### config.mk
export PLATFORM = ihp-sg13g2
export DESIGN_NAME = alu_mb_seq
export DESIGN_NICKNAME = d
export VERILOG_FILES = /design/src/rtl/alu_mb_seq.sv
export SDC_FILE = /design/constraint.sdc
export NUM_CORES = 1
export LEC_CHECK = 0
export BUFFER_PORTS_ARGS = -buffer_cell sg13g2_buf_2
export CAP_MARGIN = 20
export CORE_MARGIN = 22
export CORE_UTILIZATION = 29
export CTS_BUF_LIST = sg13g2_buf_8
export CTS_CLUSTER_DIAMETER = 30
export DETAILED_ROUTE_END_ITERATION = 12
export PLACE_DENSITY = 0.57
export SYNTH_ARGS = -nofsm -noshare
export SYNTH_HDL_FRONTEND = slang
export SYNTH_HIERARCHICAL = 1
export SYNTH_SLANG_ARGS = --single-unit
### constraint.sdc
create_clock -name clk -period 3.1 [get_ports clk]
set_input_delay 0.155 -clock clk [delete_from_list [all_inputs] [get_ports clk]]
set_output_delay 0.155 -clock clk [all_outputs]
set_load 0.05 [all_outputs]
### src/rtl/alu_mb_seq.sv
// Multi-byte ALU sequencer: streams a wide op through one alu8, a byte per clock.
// Optional Zero/Neg flag registers are built when ALU_MB_SEQ_FLAGS_EN is defined.
module alu8 (
  input  logic [7:0] i_a,
  input  logic [7:0] i_b,
  input  logic [2:0] i_op,
  input  logic       i_cin,
  output logic [7:0] o_y,
  output logic       o_cout
);
  logic [8:0] w_sum;
  logic [8:0] w_dif;

  assign w_sum = {1'b0, i_a} + {1'b0, i_b} + {8'b0, i_cin};
  // Bit 8 of the 9-bit difference is the borrow out
  assign w_dif = {1'b0, i_a} - {1'b0, i_b} - {8'b0, i_cin};

  always_comb begin
    o_y    = 8'h00;
    o_cout = 1'b0;
    unique case (i_op)
      3'b000: begin o_y = w_sum[7:0]; o_cout = w_sum[8]; end
      3'b001: begin o_y = w_dif[7:0]; o_cout = w_dif[8]; end
      3'b010: o_y = i_a & i_b;
      3'b011: o_y = i_a | i_b;
      3'b100: o_y = i_a ^ i_b;
      3'b101: begin o_y = {i_a[6:0], 1'b0}; o_cout = i_a[7]; end
      3'b110: begin o_y = {1'b0, i_a[7:1]}; o_cout = i_a[0]; end
      3'b111: o_y = ~i_a;
      default: ;
    endcase
  end
endmodule

module alu_mb_seq #(
  parameter int NBYTES = 4
) (
  input  logic                  clk,
  input  logic                  rst,
  input  logic                  Start,
  input  logic [2:0]            Op,
  input  logic                  Cin,
  input  logic [8*NBYTES-1:0]   A,
  input  logic [8*NBYTES-1:0]   B,
  output logic                  Busy,
  output logic                  Done,
  output logic [8*NBYTES-1:0]   Y,
  output logic                  Cout,
  output logic                  Zero,
  output logic                  Neg
);
  localparam int W  = 8 * NBYTES;
  localparam int IW = (NBYTES > 1) ? $clog2(NBYTES) : 1;
  localparam logic [IW-1:0] LAST = IW'(NBYTES - 1);

  localparam logic [2:0] OP_ADD = 3'b000;
  localparam logic [2:0] OP_SUB = 3'b001;
  localparam logic [2:0] OP_SHL = 3'b101;
  localparam logic [2:0] OP_SHR = 3'b110;

  typedef enum logic {S_IDLE, S_RUN} state_t;

  state_t         r_state;
  state_t         w_next;
  logic [W-1:0]   r_a;
  logic [W-1:0]   r_b;
  logic [2:0]     r_op;
  logic [IW-1:0]  r_idx;
  logic           r_chain;
  logic [W-1:0]   r_y;
  logic           r_cout;
  logic           r_done;

  logic           w_accept;
  logic           w_last;
  logic [IW-1:0]  w_sel;
  logic [IW+2:0]  w_base;
  logic [7:0]     w_a8;
  logic [7:0]     w_b8;
  logic           w_cin;
  logic [7:0]     w_y8;
  logic           w_cout8;
  logic [7:0]     w_byte;
  logic           w_chain_nx;
  logic [W-1:0]   w_ynext;

  assign w_accept = (r_state == S_IDLE) && Start;
  assign w_last   = (r_state == S_RUN) && (r_idx == LAST);

  // shr walks bytes from the top so each byte can take the bit above it
  assign w_sel  = (r_op == OP_SHR) ? (LAST - r_idx) : r_idx;
  assign w_base = {w_sel, 3'b000};
  assign w_a8   = r_a[w_base +: 8];
  assign w_b8   = r_b[w_base +: 8];
  assign w_cin  = ((r_op == OP_ADD) || (r_op == OP_SUB)) ? r_chain : 1'b0;

  alu8 u_alu8 (
    .i_a    (w_a8),
    .i_b    (w_b8),
    .i_op   (r_op),
    .i_cin  (w_cin),
    .o_y    (w_y8),
    .o_cout (w_cout8)
  );

  always_comb begin
    w_byte     = w_y8;
    w_chain_nx = w_cout8;
    unique case (1'b1)
      (r_op == OP_SHL): begin
        w_byte     = {w_y8[7:1], r_chain};
        w_chain_nx = w_a8[7];
      end
      (r_op == OP_SHR): begin
        w_byte     = {r_chain, w_y8[6:0]};
        w_chain_nx = w_a8[0];
      end
      default: ;
    endcase
  end

  always_comb begin
    w_ynext                = r_y;
    w_ynext[w_base +: 8]   = w_byte;
  end

  always_ff @(posedge clk) begin
    if (rst) r_state <= S_IDLE;
    else     r_state <= w_next;
  end

  always_comb begin
    w_next = r_state;
    unique case (r_state)
      S_IDLE:  if (Start)  w_next = S_RUN;
      S_RUN:   if (w_last) w_next = S_IDLE;
      default: w_next = S_IDLE;
    endcase
  end

  always_ff @(posedge clk) begin
    if (rst) begin
      r_a     <= '0;
      r_b     <= '0;
      r_op    <= 3'b000;
      r_idx   <= '0;
      r_chain <= 1'b0;
      r_y     <= '0;
      r_cout  <= 1'b0;
      r_done  <= 1'b0;
    end else begin
      r_done <= 1'b0;
      if (w_accept) begin
        r_a     <= A;
        r_b     <= B;
        r_op    <= Op;
        r_idx   <= '0;
        r_chain <= ((Op == OP_ADD) || (Op == OP_SUB)) ? Cin : 1'b0;
      end else if (r_state == S_RUN) begin
        r_y     <= w_ynext;
        r_chain <= w_chain_nx;
        r_idx   <= r_idx + 1'b1;
        if (w_last) begin
          r_done <= 1'b1;
          r_cout <= w_cout8;
        end
      end
    end
  end

`ifdef ALU_MB_SEQ_FLAGS_EN
  logic r_zero;
  logic r_neg;

  always_ff @(posedge clk) begin
    if (rst) begin
      r_zero <= 1'b0;
      r_neg  <= 1'b0;
    end else if (w_last) begin
      r_zero <= (w_ynext == '0);
      r_neg  <= w_ynext[W-1];
    end
  end

  assign Zero = r_zero;
  assign Neg  = r_neg;
`else
  assign Zero = 1'b0;
  assign Neg  = 1'b0;
`endif

  assign Busy = (r_state == S_RUN);
  assign Done = r_done;
  assign Y    = r_y;
  assign Cout = r_cout;
endmodule

==> impl_results.md, run 1 <==
- Count of cell types in the netlist: 38
- Setup WS post-layout: 370 ps
- Placed cells: 1022
- Max-slew violation count: 0
- Fin crit period: 2730 ps
- Most frequent cells in the layout: nand2_1 (158), buf_2 (110), dfrbpq_1 (105), tiehi (105), a21oi_1 (89)
- GRT Util Overall: 5.82%
- Initial Util: roughly 30%
- Worst slack, placed: 381 ps
- Critical path cell sequence: nand3b_1 > buf_2 > buf_1 > mux4_1 > mux2_1 > nand2b_1 > nor2b_1 > nand2b_1 > o21ai_1 > a221oi_1 > nand4_1 > a21o_1 > nand2_1 > o21ai_1 > nor2_1 > nor3_1
- Commonest non-fill, non-tap cell in the layout: nand2_1
- Filler cells: 2805
- H-tree depth: 4
- Critical path class: reg2reg
- Clock Path Buffers: 2
- Final Instance Count excl. Fillers: between 1000 and 1500
- Final hold violation count: 0
- Largest net degree at the start of global routing: 17
- Via count: about 6000
- Power, Total: roughly 3.2 mW
- Fin crit share: 88.1%
- Share of cells above drive strength 1: 12.9%
- DR WL/cell: 26.6 um
- First-pass GRT wire length: 42.7 mm
- Fmax achieved: between 300 and 400 MHz
- CP top delay family: simple AND/OR/NAND/NOR gates
- Seq cells post-synth: 105
- Top Ports: 108
- Post-Synthesis Cells: between 700 and 800
- DRC Markers: 0
- Failing checks: max-fanout violations
- CTS tree: built
- RSZ-0062 raised after global routing: false
- Vias in the first global route: 6295
- Setup TNS: 0 ps
- Setup-failing EPs final: 0
- VDD IR max: 4.74 mV
- Crit-path max cell delay: 280 ps
- Max Cap Viol: 0
- Crit-path slowest cell: nor2b_1
- Clock Skews: 15.1 ps
- Syn_area_per_cell: approximately 16 sq um
- Antenna viol nets, final: 0
- Multi-input logic area: 0.00666 sq mm
- Die H: ~250 um
- Sink Count: 105
- Worst-path maximum fanout: 8
- Critical Path Start Type: flop
- Pre-antenna DRT Iters: 4
- Worst Path Buf+Inv: 2
- Cts repair resizes: 0
- Worst slew margin: 77.7%
- Dpl hpwl: between 20 and 25 mm
- Status: finished, violations left
- # rows: 54
- IO Port Bufs: approximately 110
- Final WL: between 20 and 30 mm
- CTS Buf Count: 17
- Pleak: 1780 nW
- Placed cell area: 0.0143 sq mm
- Seq. cell area: 0.00514 sq mm
- Hold buffers post-CTS: 0
- Post-DR vias/cell: approximately 5.7
- Die area: 0.0635 sq mm
- Ant. Diodes: 0
- Post-synthesis cell area: 0.0126 sq mm
- Setup crit end kind: flop
- Pwr Density: 218 mW/mm^2
- Die width: 252 um
- Tap cells: 0
- Clk pin slew, worst setup/hold paths: 40 ps
- Worst hold path type: in2reg
- Synth warnings: 4
- Worst EP arrival: 2840 ps
- Final instance area: 0.0147 sq mm
- Core area: 0.0424 sq mm
- Post-CTS Setup Bufs: 0
- Sequential-to-total area share from yosys stat: roughly two fifths
- NumNets Final: 1112
- Clock Latency Late Sink: roughly 250 ps
- Initial DRC count: 290
- Initial antenna violation count: 0
- Clk root buf: buf_8
- GP Congestion: 0.532
- Measured slew at the worst slew-check pin: 560 ps
- Critical Path RT: 3210 ps
- Overflow after GRT: 0
- Layout area overhead: 17.5%
- Max-fanout violation count: 1
final cells by class:
type	count	share of cell area, %
clock inverter	7	0.258
multi-input combinational	600	45.1
inverter	19	0.714
timing repair buffer	191	11.0
tie	107	5.27
sequential	105	34.9
clock buffer	17	2.72
path summary, 6_finish.rpt:
path / slack, ps / startpoint / to / depth (start not counted)
worst max-delay path: 370 / r_op[2] / Y[15] / 16
worst min-delay path: 80 / rst / r_b[10] / 2
worst max register to register: 370 / r_op[2] / Y[15] / 16
worst min register to register: 300 / Y[8] / Y[8] / 2
power breakdown:
part	internal [mW]	total, mW	switching [mW]
Clock	0.407	0.751	0.343
Sequential	1.91	1.94	0.0317
Combinational	0.227	0.517	0.290
Total	2.54	3.21	0.665
worst register-to-register path, stage delays in order (launching register included):
cell	delay (ps)
dfrbpq_1	250
nand3b_1	270
buf_2	200
buf_1	190
mux4_1	240
mux2_1	170
nand2b_1	140
nor2b_1	280
nand2b_1	130
o21ai_1	50
a221oi_1	140
nand4_1	120
a21o_1	130
nand2_1	40
o21ai_1	110
nor2_1	90
nor3_1	50
through the flow:
step           hold WS, ps  utilization, %
3_5_place_dp           289            33.7
5_1_grt               21.0            34.8
6_report              79.3            34.8
3_3_place_gp           285            33.7
4_1_cts               57.3            34.8
2_1_floorplan          261               -
registers in the layout (all words and copies together) (netlist names):
register / flops
Y: 32
r_chain: 1
Done: 1
Cout: 1
Busy: 1
r_a: 32
r_op: 3
r_idx: 2
r_b: 32
synthesized netlist by cell type (all sizes together):
library cell	n	area [sq um]
nand3b	2	25.4
nand3	7	63.5
or2	6	56.2
mux2	47	853
a21oi	90	822
a221oi	14	203
xor2	9	131
nor2b	50	454
tielo	1	7.26
buf	63	635
and3	1	12.7
tiehi	1	7.26
xnor2	9	131
a22oi	9	97.6
or3	7	90.7
nand4	5	54.4
and2	9	81.6
nor4	3	32.7
dfrbpq	105	5140
and4	2	29.0
nand2	158	1150
a21o	4	50.8
nor2	47	341
mux4	30	1140
inv	19	105
nand2b	17	154
o21ai	47	426
or4	1	14.5
nor3	26	243
routing by layer:
metal	global-route usage [%]	vias to the layer above	wire, um
Metal5	0	-	0
Metal1	-	3248	-
Metal2	14.5	2691	15000
Metal3	9.22	74	12300
Metal4	0.0884	0	497
cell families after synthesis:
group                     after synthesis  synth area share, %
muxes                                  77                 15.9
buffers and inverters                  82                 5.90
AOI/OAI and AO/OA                     164                 12.7
and+or+nand+nor                       341                 22.3
xor gates and xnor gates               18                 2.08
other                                   2                0.116
DFF                                   105                 41.0
(Power assumes the default switching activity.)
==> inputs of run 2 (changes only) <==
--- a/config.mk
+++ b/config.mk
@@ -17,3 +17,4 @@
 export SYNTH_HDL_FRONTEND = slang
 export SYNTH_HIERARCHICAL = 1
 export SYNTH_SLANG_ARGS = --single-unit
+export TNS_END_PERCENT = 50
==> constraint.sdc (replaced) <==
create_clock -name clk -period 3 [get_ports clk]
set_input_delay 0.15 -clock clk [delete_from_list [all_inputs] [get_ports clk]]
set_output_delay 0.15 -clock clk [all_outputs]
set_load 0.05 [all_outputs]
==> impl_results.md, run 2 (synthesis results as in run 1) <==
- # rows: 54 (unchanged)
- Fmax achieved: 389 MHz (+6.2%)
- Clk pin slew, worst setup/hold paths: 40 ps (about the same)
- Clock Path Buffers: 2 (unchanged)
- Multi-input logic area: 0.00666 sq mm (unchanged)
- VDD IR max: 3.03 mV (-36%)
- Commonest non-fill, non-tap cell in the layout: nand2_1
- Vias in the first global route: 6247 (-0.76%)
- Max-slew violation count: 0 (unchanged)
- Layout area overhead: 17.4% (about the same)
- Initial Util: 29.6% (unchanged)
- Initial antenna violation count: 0 (unchanged)
- Die H: 252 um (unchanged)
- Clk root buf: buf_8
- Antenna viol nets, final: 0 (unchanged)
- CTS tree: built
- Post-DR vias/cell: 5.70 (-0.90%)
- Largest net degree at the start of global routing: 17 (unchanged)
- Fin crit period: 2570 ps (-160 ps)
- Sink Count: 105 (unchanged)
- Setup-failing EPs final: 0 (unchanged)
- Pwr Density: 225 mW/mm^2 (+3.4%)
- Worst-path maximum fanout: 8 (unchanged)
- Filler cells: 2824 (+0.68%)
- Power, Total: 3.32 mW (+3.4%)
- Hold buffers post-CTS: 0 (unchanged)
- Setup crit end kind: flop
- Cts repair resizes: 0 (unchanged)
- Dpl hpwl: 22.7 mm (-1.2%)
- Core area: 0.0424 sq mm (unchanged)
- Max-fanout violation count: 1 (unchanged)
- NumNets Final: 1114 (+0.18%)
- H-tree depth: 4 (unchanged)
- DRC Markers: 0 (unchanged)
- Critical path class: reg2reg
- Worst EP arrival: 2670 ps (-170 ps)
- Measured slew at the worst slew-check pin: 666 ps (+106 ps)
- Fin crit share: 85.7% (-2.4 points)
- Critical Path RT: 3100 ps (-110 ps)
- Top Ports: 108 (unchanged)
- Seq. cell area: 0.00514 sq mm (unchanged)
- GRT Util Overall: 5.76% (-0.055 points)
- Pre-antenna DRT Iters: 4 (unchanged)
- Die area: 0.0635 sq mm (unchanged)
- First-pass GRT wire length: 42.8 mm (+0.32%)
- Final Instance Count excl. Fillers: 1048 (+0.19%)
- Worst hold path type: in2reg
- Final hold violation count: 0 (unchanged)
- GP Congestion: 0.533 (+0.21%)
- Post-CTS Setup Bufs: 0 (unchanged)
- WL Metal2: 14.9 mm (-0.66%)
- CTS Buf Count: 17 (unchanged)
- Final WL: 27.5 mm (-1.2%)
- Via count: 5970 (-0.72%)
- RSZ-0062 raised after global routing: false
- Max Cap Viol: 0 (unchanged)
- Most frequent cells in the layout: nand2_1 (158), buf_2 (114), dfrbpq_1 (105), tiehi (105), a21oi_1 (89)
- Failing checks: max-fanout violations
- Overflow after GRT: 0 (unchanged)
- IO Port Bufs: 105 (unchanged)
- Pleak: 1780 nW (-0.17%)
- Share of cells above drive strength 1: 13.1% (+0.17 points)
- Critical Path Start Type: flop
- Routed wl Metal4: 373 um (-25%)
- Die width: 252 um (unchanged)
- Metal3 wire len: 12.2 mm (-0.91%)
- Worst slew margin: 73.5% (-4.2 points)
- Initial DRC count: 284 (-2.1%)
- Setup TNS: 0 ps (unchanged)
- Placed cells: 1024 (+0.20%)
- Clock Skews: 5.32 ps (-9.75 ps)
- Ant. Diodes: 0 (unchanged)
- Status: finished, violations left
- Tap cells: 0 (unchanged)
- DR WL/cell: 26.2 um (-1.4%)
- Clock Latency Late Sink: 240 ps (about the same)
-- run 2: changes by cell type in the layout (fill, tap and decap cells not counted) --
cell | before | now
buf_2 | 110 | 114
buf_4 | 1 | 0
buf_8 | 19 | 18
-- run 2: worst max-delay path, cell delays in order (launching register included) --
cell      delay, ps
dfrbpq_1        180
inv_1           210
buf_1           240
mux4_1          270
mux2_1          200
a221oi_1        280
a221oi_1        260
nor3_1          160
o21ai_1          80
a22oi_1         100
o21ai_1         120
nand2b_1        110
a21oi_1          80
nor2_1           50
o21ai_1          50
a221oi_1         50
-- run 2: layer usage --
metal,vias to the layer above,track usage (%),part of all wire (%)
Metal2,2661,14.4,54
Metal3,66,9.19,44
Metal1,3243,-,-
Metal4,0,0,1.4
Metal5,-,0,0
-- run 2: per-stage QoR --
step	hold slack, ps	area, sq um	util [%]	setup WS [ps]
2_1_floorplan	256	13300	-	668
3_3_place_gp	281	14300	33.7	484
3_5_place_dp	296	14300	33.7	455
4_1_cts	58.1	14700	34.8	435
5_1_grt	54.5	14700	34.8	163
6_report	85.5	14700	34.8	429
-- run 2: worst paths after layout --
| kind | start | endpoint | slack, ps | depth (start not counted) |
|---|---|---|---|---|
| hold / removal | A[23] | r_a[23] | 90 | 3 |
| setup reg to reg | r_idx[0] | r_chain | 430 | 15 |
| setup / recovery | r_idx[0] | r_chain | 430 | 15 |
| hold reg to reg | Y[8] | Y[8] | 300 | 2 |
-- run 2: area by class of cell --
type	count	area share, %
Sequential cell	105	34.9
Timing Repair Buffer	193	11.0
Inverter	19	0.714
Multi-Input combinational cell	600	45.1
Tie cell	107	5.27
Clock buffer	17	2.72
Clock inverter	7	0.258
-- run 2: power by group --
group,switching [mW],total (mW),internal [mW]
Combinational,0.301,0.536,0.235
Clock,0.357,0.779,0.421
Sequential,0.0315,2.00,1.97
Total,0.689,3.32,2.63
==> inputs of run 3 (changes only) <==
--- a/config.mk
+++ b/config.mk
@@ -5,14 +5,16 @@
 export SDC_FILE = /design/constraint.sdc
 export NUM_CORES = 1
 export LEC_CHECK = 0
+export ABC_AREA = 1
 export BUFFER_PORTS_ARGS = -buffer_cell sg13g2_buf_2
 export CAP_MARGIN = 20
 export CORE_MARGIN = 22
-export CORE_UTILIZATION = 29
+export CORE_UTILIZATION = 58
 export CTS_BUF_LIST = sg13g2_buf_8
 export CTS_CLUSTER_DIAMETER = 30
 export DETAILED_ROUTE_END_ITERATION = 12
-export PLACE_DENSITY = 0.57
+export PLACE_DENSITY = 0.95
+export SETUP_SLACK_MARGIN = 0.1
 export SYNTH_ARGS = -nofsm -noshare
 export SYNTH_HDL_FRONTEND = slang
 export SYNTH_HIERARCHICAL = 1
==> impl_results.md, run 3 <==
- Status: finished, violations left
- Failing checks: max-fanout violations
- DR WL/cell: 23.5 um (-10%)
- Max-slew violation count: 0 (unchanged)
- Top area cells in the synthesized netlist: dfrbpq_1 (49%), o21ai_1 (10%), a21oi_1 (9.6%)
- Worst Path Buf+Inv: 6 (+4)
- Dpl hpwl: 18.2 mm (-20%)
- Clock Skews: 6.67 ps (+1.34 ps)
- Clock Latency Late Sink: 230 ps (about the same)
- Initial DRC count: 358 (+26%)
- Overflow after GRT: 0 (unchanged)
- Critical Path Start Type: flop
- Worst-path maximum fanout: 7 (-1)
- Share of cells above drive strength 1: 17.4% (+4.3 points)
- Pwr Density: 256 mW/mm^2 (+14%)
- Layout area overhead: 22.5%
- Pre-antenna DRT Iters: 4 (unchanged)
- Initial antenna violation count: 0 (unchanged)
- Post-synth top area cell: dfrbpq_1
- Crit path top cell by count: nand2_2
- Critical Path RT: 3110 ps (about the same)
- Commonest non-fill, non-tap cell in the layout: inv_1
- Worst slew margin: 74.7% (+1.2 points)
- CP top delay family: simple AND/OR/NAND/NOR gates
- Ant. Diodes: 0 (unchanged)
- Largest net degree at the start of global routing: 17 (unchanged)
- Crit-path max cell delay: 230 ps (-50 ps)
- Die area: 0.0320 sq mm (-50%)
- Setup TNS: 0 ps (unchanged)
- Most numerous cell in the Yosys netlist: inv_1
- Post-DR vias/cell: 5.87 (+3.1%)
- NumNets Final: 1071 (-3.9%)
- Sequential-to-total area share from yosys stat: 48.8% (+7.8 points)
- Core area: 0.0178 sq mm (-58%)
- CTS tree: built
- Max Cap Viol: 0 (unchanged)
- Fin crit period: 2710 ps (+140 ps)
- Most frequent cells in the layout: inv_1 (134), o21ai_1 (120), buf_2 (112), a21oi_1 (111), tiehi (105)
- Initial Util: 59.3% (+30 points)
- # rows: 35 (-35%)
- Post-Synthesis Cells: 736 (-6.7%)
- Measured slew at the worst slew-check pin: 635 ps (-30.4 ps)
- Top Ports: 108 (unchanged)
- RSZ-0062 raised after global routing: false
- Antenna viol nets, final: 0 (unchanged)
- Worst slack, placed: 218 ps (-237 ps)
- Crit-path slowest cell: dfrbpq_2
- Die H: 179 um (-29%)
- Commonest cells in the netlist: inv_1 (129), o21ai_1 (120), a21oi_1 (111)
- Setup WS post-layout: 290 ps (-140 ps)
- VDD IR max: 7.98 mV (+160%)
- Clk pin slew, worst setup/hold paths: 30 ps (about the same)
- Sink Count: 105 (unchanged)
- Final WL: 23.6 mm (-14%)
- CTS Buf Count: 17 (unchanged)
- GRT Util Overall: 9.84% (+4.1 points)
- Clk root buf: buf_8
- H-tree depth: 4 (unchanged)
- Top FF cell, synth: dfrbpq_1
- Syn_area_per_cell: 14.3 sq um (-10%)
- Tap cells: 0 (unchanged)
- Fmax achieved: 369 MHz (-5.1%)
- Pleak: 391 nW (-78%)
- DRC Markers: 0 (unchanged)
- Critical path class: reg2reg
- Post-synthesis cell area: 0.0105 sq mm (-16%)
- Worst hold margin: 70.3 ps (-15.1 ps)
- Max-fanout violation count: 1 (unchanged)
- Setup crit end kind: flop
- Synth warnings: 4 (unchanged)
- Synth top area share: 48.8% (+7.8 points)
- Fin crit share: 90.3% (+4.7 points)
- Vias in the first global route: 5552 (-11%)
- Clock Path Buffers: 2 (unchanged)
- Worst hold path type: in2reg
- Die width: 179 um (-29%)
- Worst EP arrival: 2820 ps (+150 ps)
- GP Congestion: 0.534 (+0.24%)
- Setup-failing EPs final: 0 (unchanged)
- Seq cells post-synth: 105 (unchanged)
- Final hold violation count: 0 (unchanged)
- IO Port Bufs: 105 (unchanged)
- First-pass GRT wire length: 35.8 mm (-16%)
- Count of cell types in the netlist: 33 (-13%)
- Via count: 5901 (-1.2%)
-- run 3: cell count changes in the layout (fill, tap and decap cells not counted), moves of 22 or more --
| cell | before | now |
|---|---|---|
| a21oi_1 | 89 | 111 |
| nand2_2 | 0 | 27 |
| mux2_1 | 47 | 0 |
| a22oi_1 | 9 | 38 |
| nand2_1 | 158 | 53 |
| inv_1 | 25 | 134 |
| nor2b_1 | 50 | 5 |
| mux4_1 | 30 | 0 |
| o21ai_1 | 47 | 120 |
| nor2_1 | 47 | 17 |
-- run 3: kinds of logic (layout without fill, tap and decap cells) --
family                    after synthesis  after routing  share of synthesized area [%]
buffers and inverters                 171            335                           10.3
xor gates and xnor gates               11             11                           1.52
DFF                                   105            105                           48.8
AOI/OAI and AO/OA                     278            278                           25.0
and+or+nand+nor                       169            169                           14.3
other                                   2            107                          0.138
-- run 3: layout make-up --
class,count,area (sq um)
Clock buffer,17,401
Tie cell,107,777
Fill cell,768,4870
Timing Repair Buffer,177,1490
Inverter,134,753
Clock inverter,7,38.1
Sequential cell,105,5150
Multi-Input combinational cell,458,4310
-- run 3: worst reg2reg max path: cells and delay by family, from the launching register on --
kind                   cells  stage delay [ps]
XOR/XNOR                   1              200
flip-flops                 1              230
AND/OR/NAND/NOR           19             1270
buffers and inverters      6              450
AO/OA/AOI/OAI              5              430
-- run 3: power by group --
group	switching [mW]	total [mW]	internal [mW]
clock	0.336	0.757	0.420
sequential	0.0378	2.04	2.00
combinational	0.341	0.507	0.166
total	0.715	3.30	2.59
-- run 3: per-layer routing --
| metal | vias up | wire (um) | GRT usage (%) |
|---|---|---|---|
| Metal4 | 11 | 1730 | 0.260 |
| Metal1 | 2978 | - | - |
| Metal5 | - | 73 | 0 |
| Metal2 | 2628 | 12500 | 27.0 |
| Metal3 | 284 | 9360 | 13.8 |
-- run 3: stage by stage --
step | util [%] | power, mW | instances | cell area [sq um]
after global routing | 72.6 | 3.41 | 1005 | 12900
final | 72.6 | 3.30 | 1005 | 12900
after global placement | 69.2 | 2.52 | 962 | 12300
after CTS | 71.7 | 3.29 | 986 | 12700
after detailed placement | 69.2 | 2.54 | 962 | 12300
after floorplan | - | 2.39 | 841 | 11300
-- run 3: timing repair --
action                     CTS  global route
setup endpoints to repair    0            10
resized for setup            0             9
hold buffers                 0             0
setup buffers                0            19
-- run 3: path summary, 6_finish.rpt --
kind	start	to	slack, ps	depth (start not counted)
hold reg to reg	Y[24]	Y[24]	290	2
setup / recovery	r_op[0]	r_chain	290	31
setup reg to reg	r_op[0]	r_chain	290	31
hold / removal	rst	r_chain	70	2
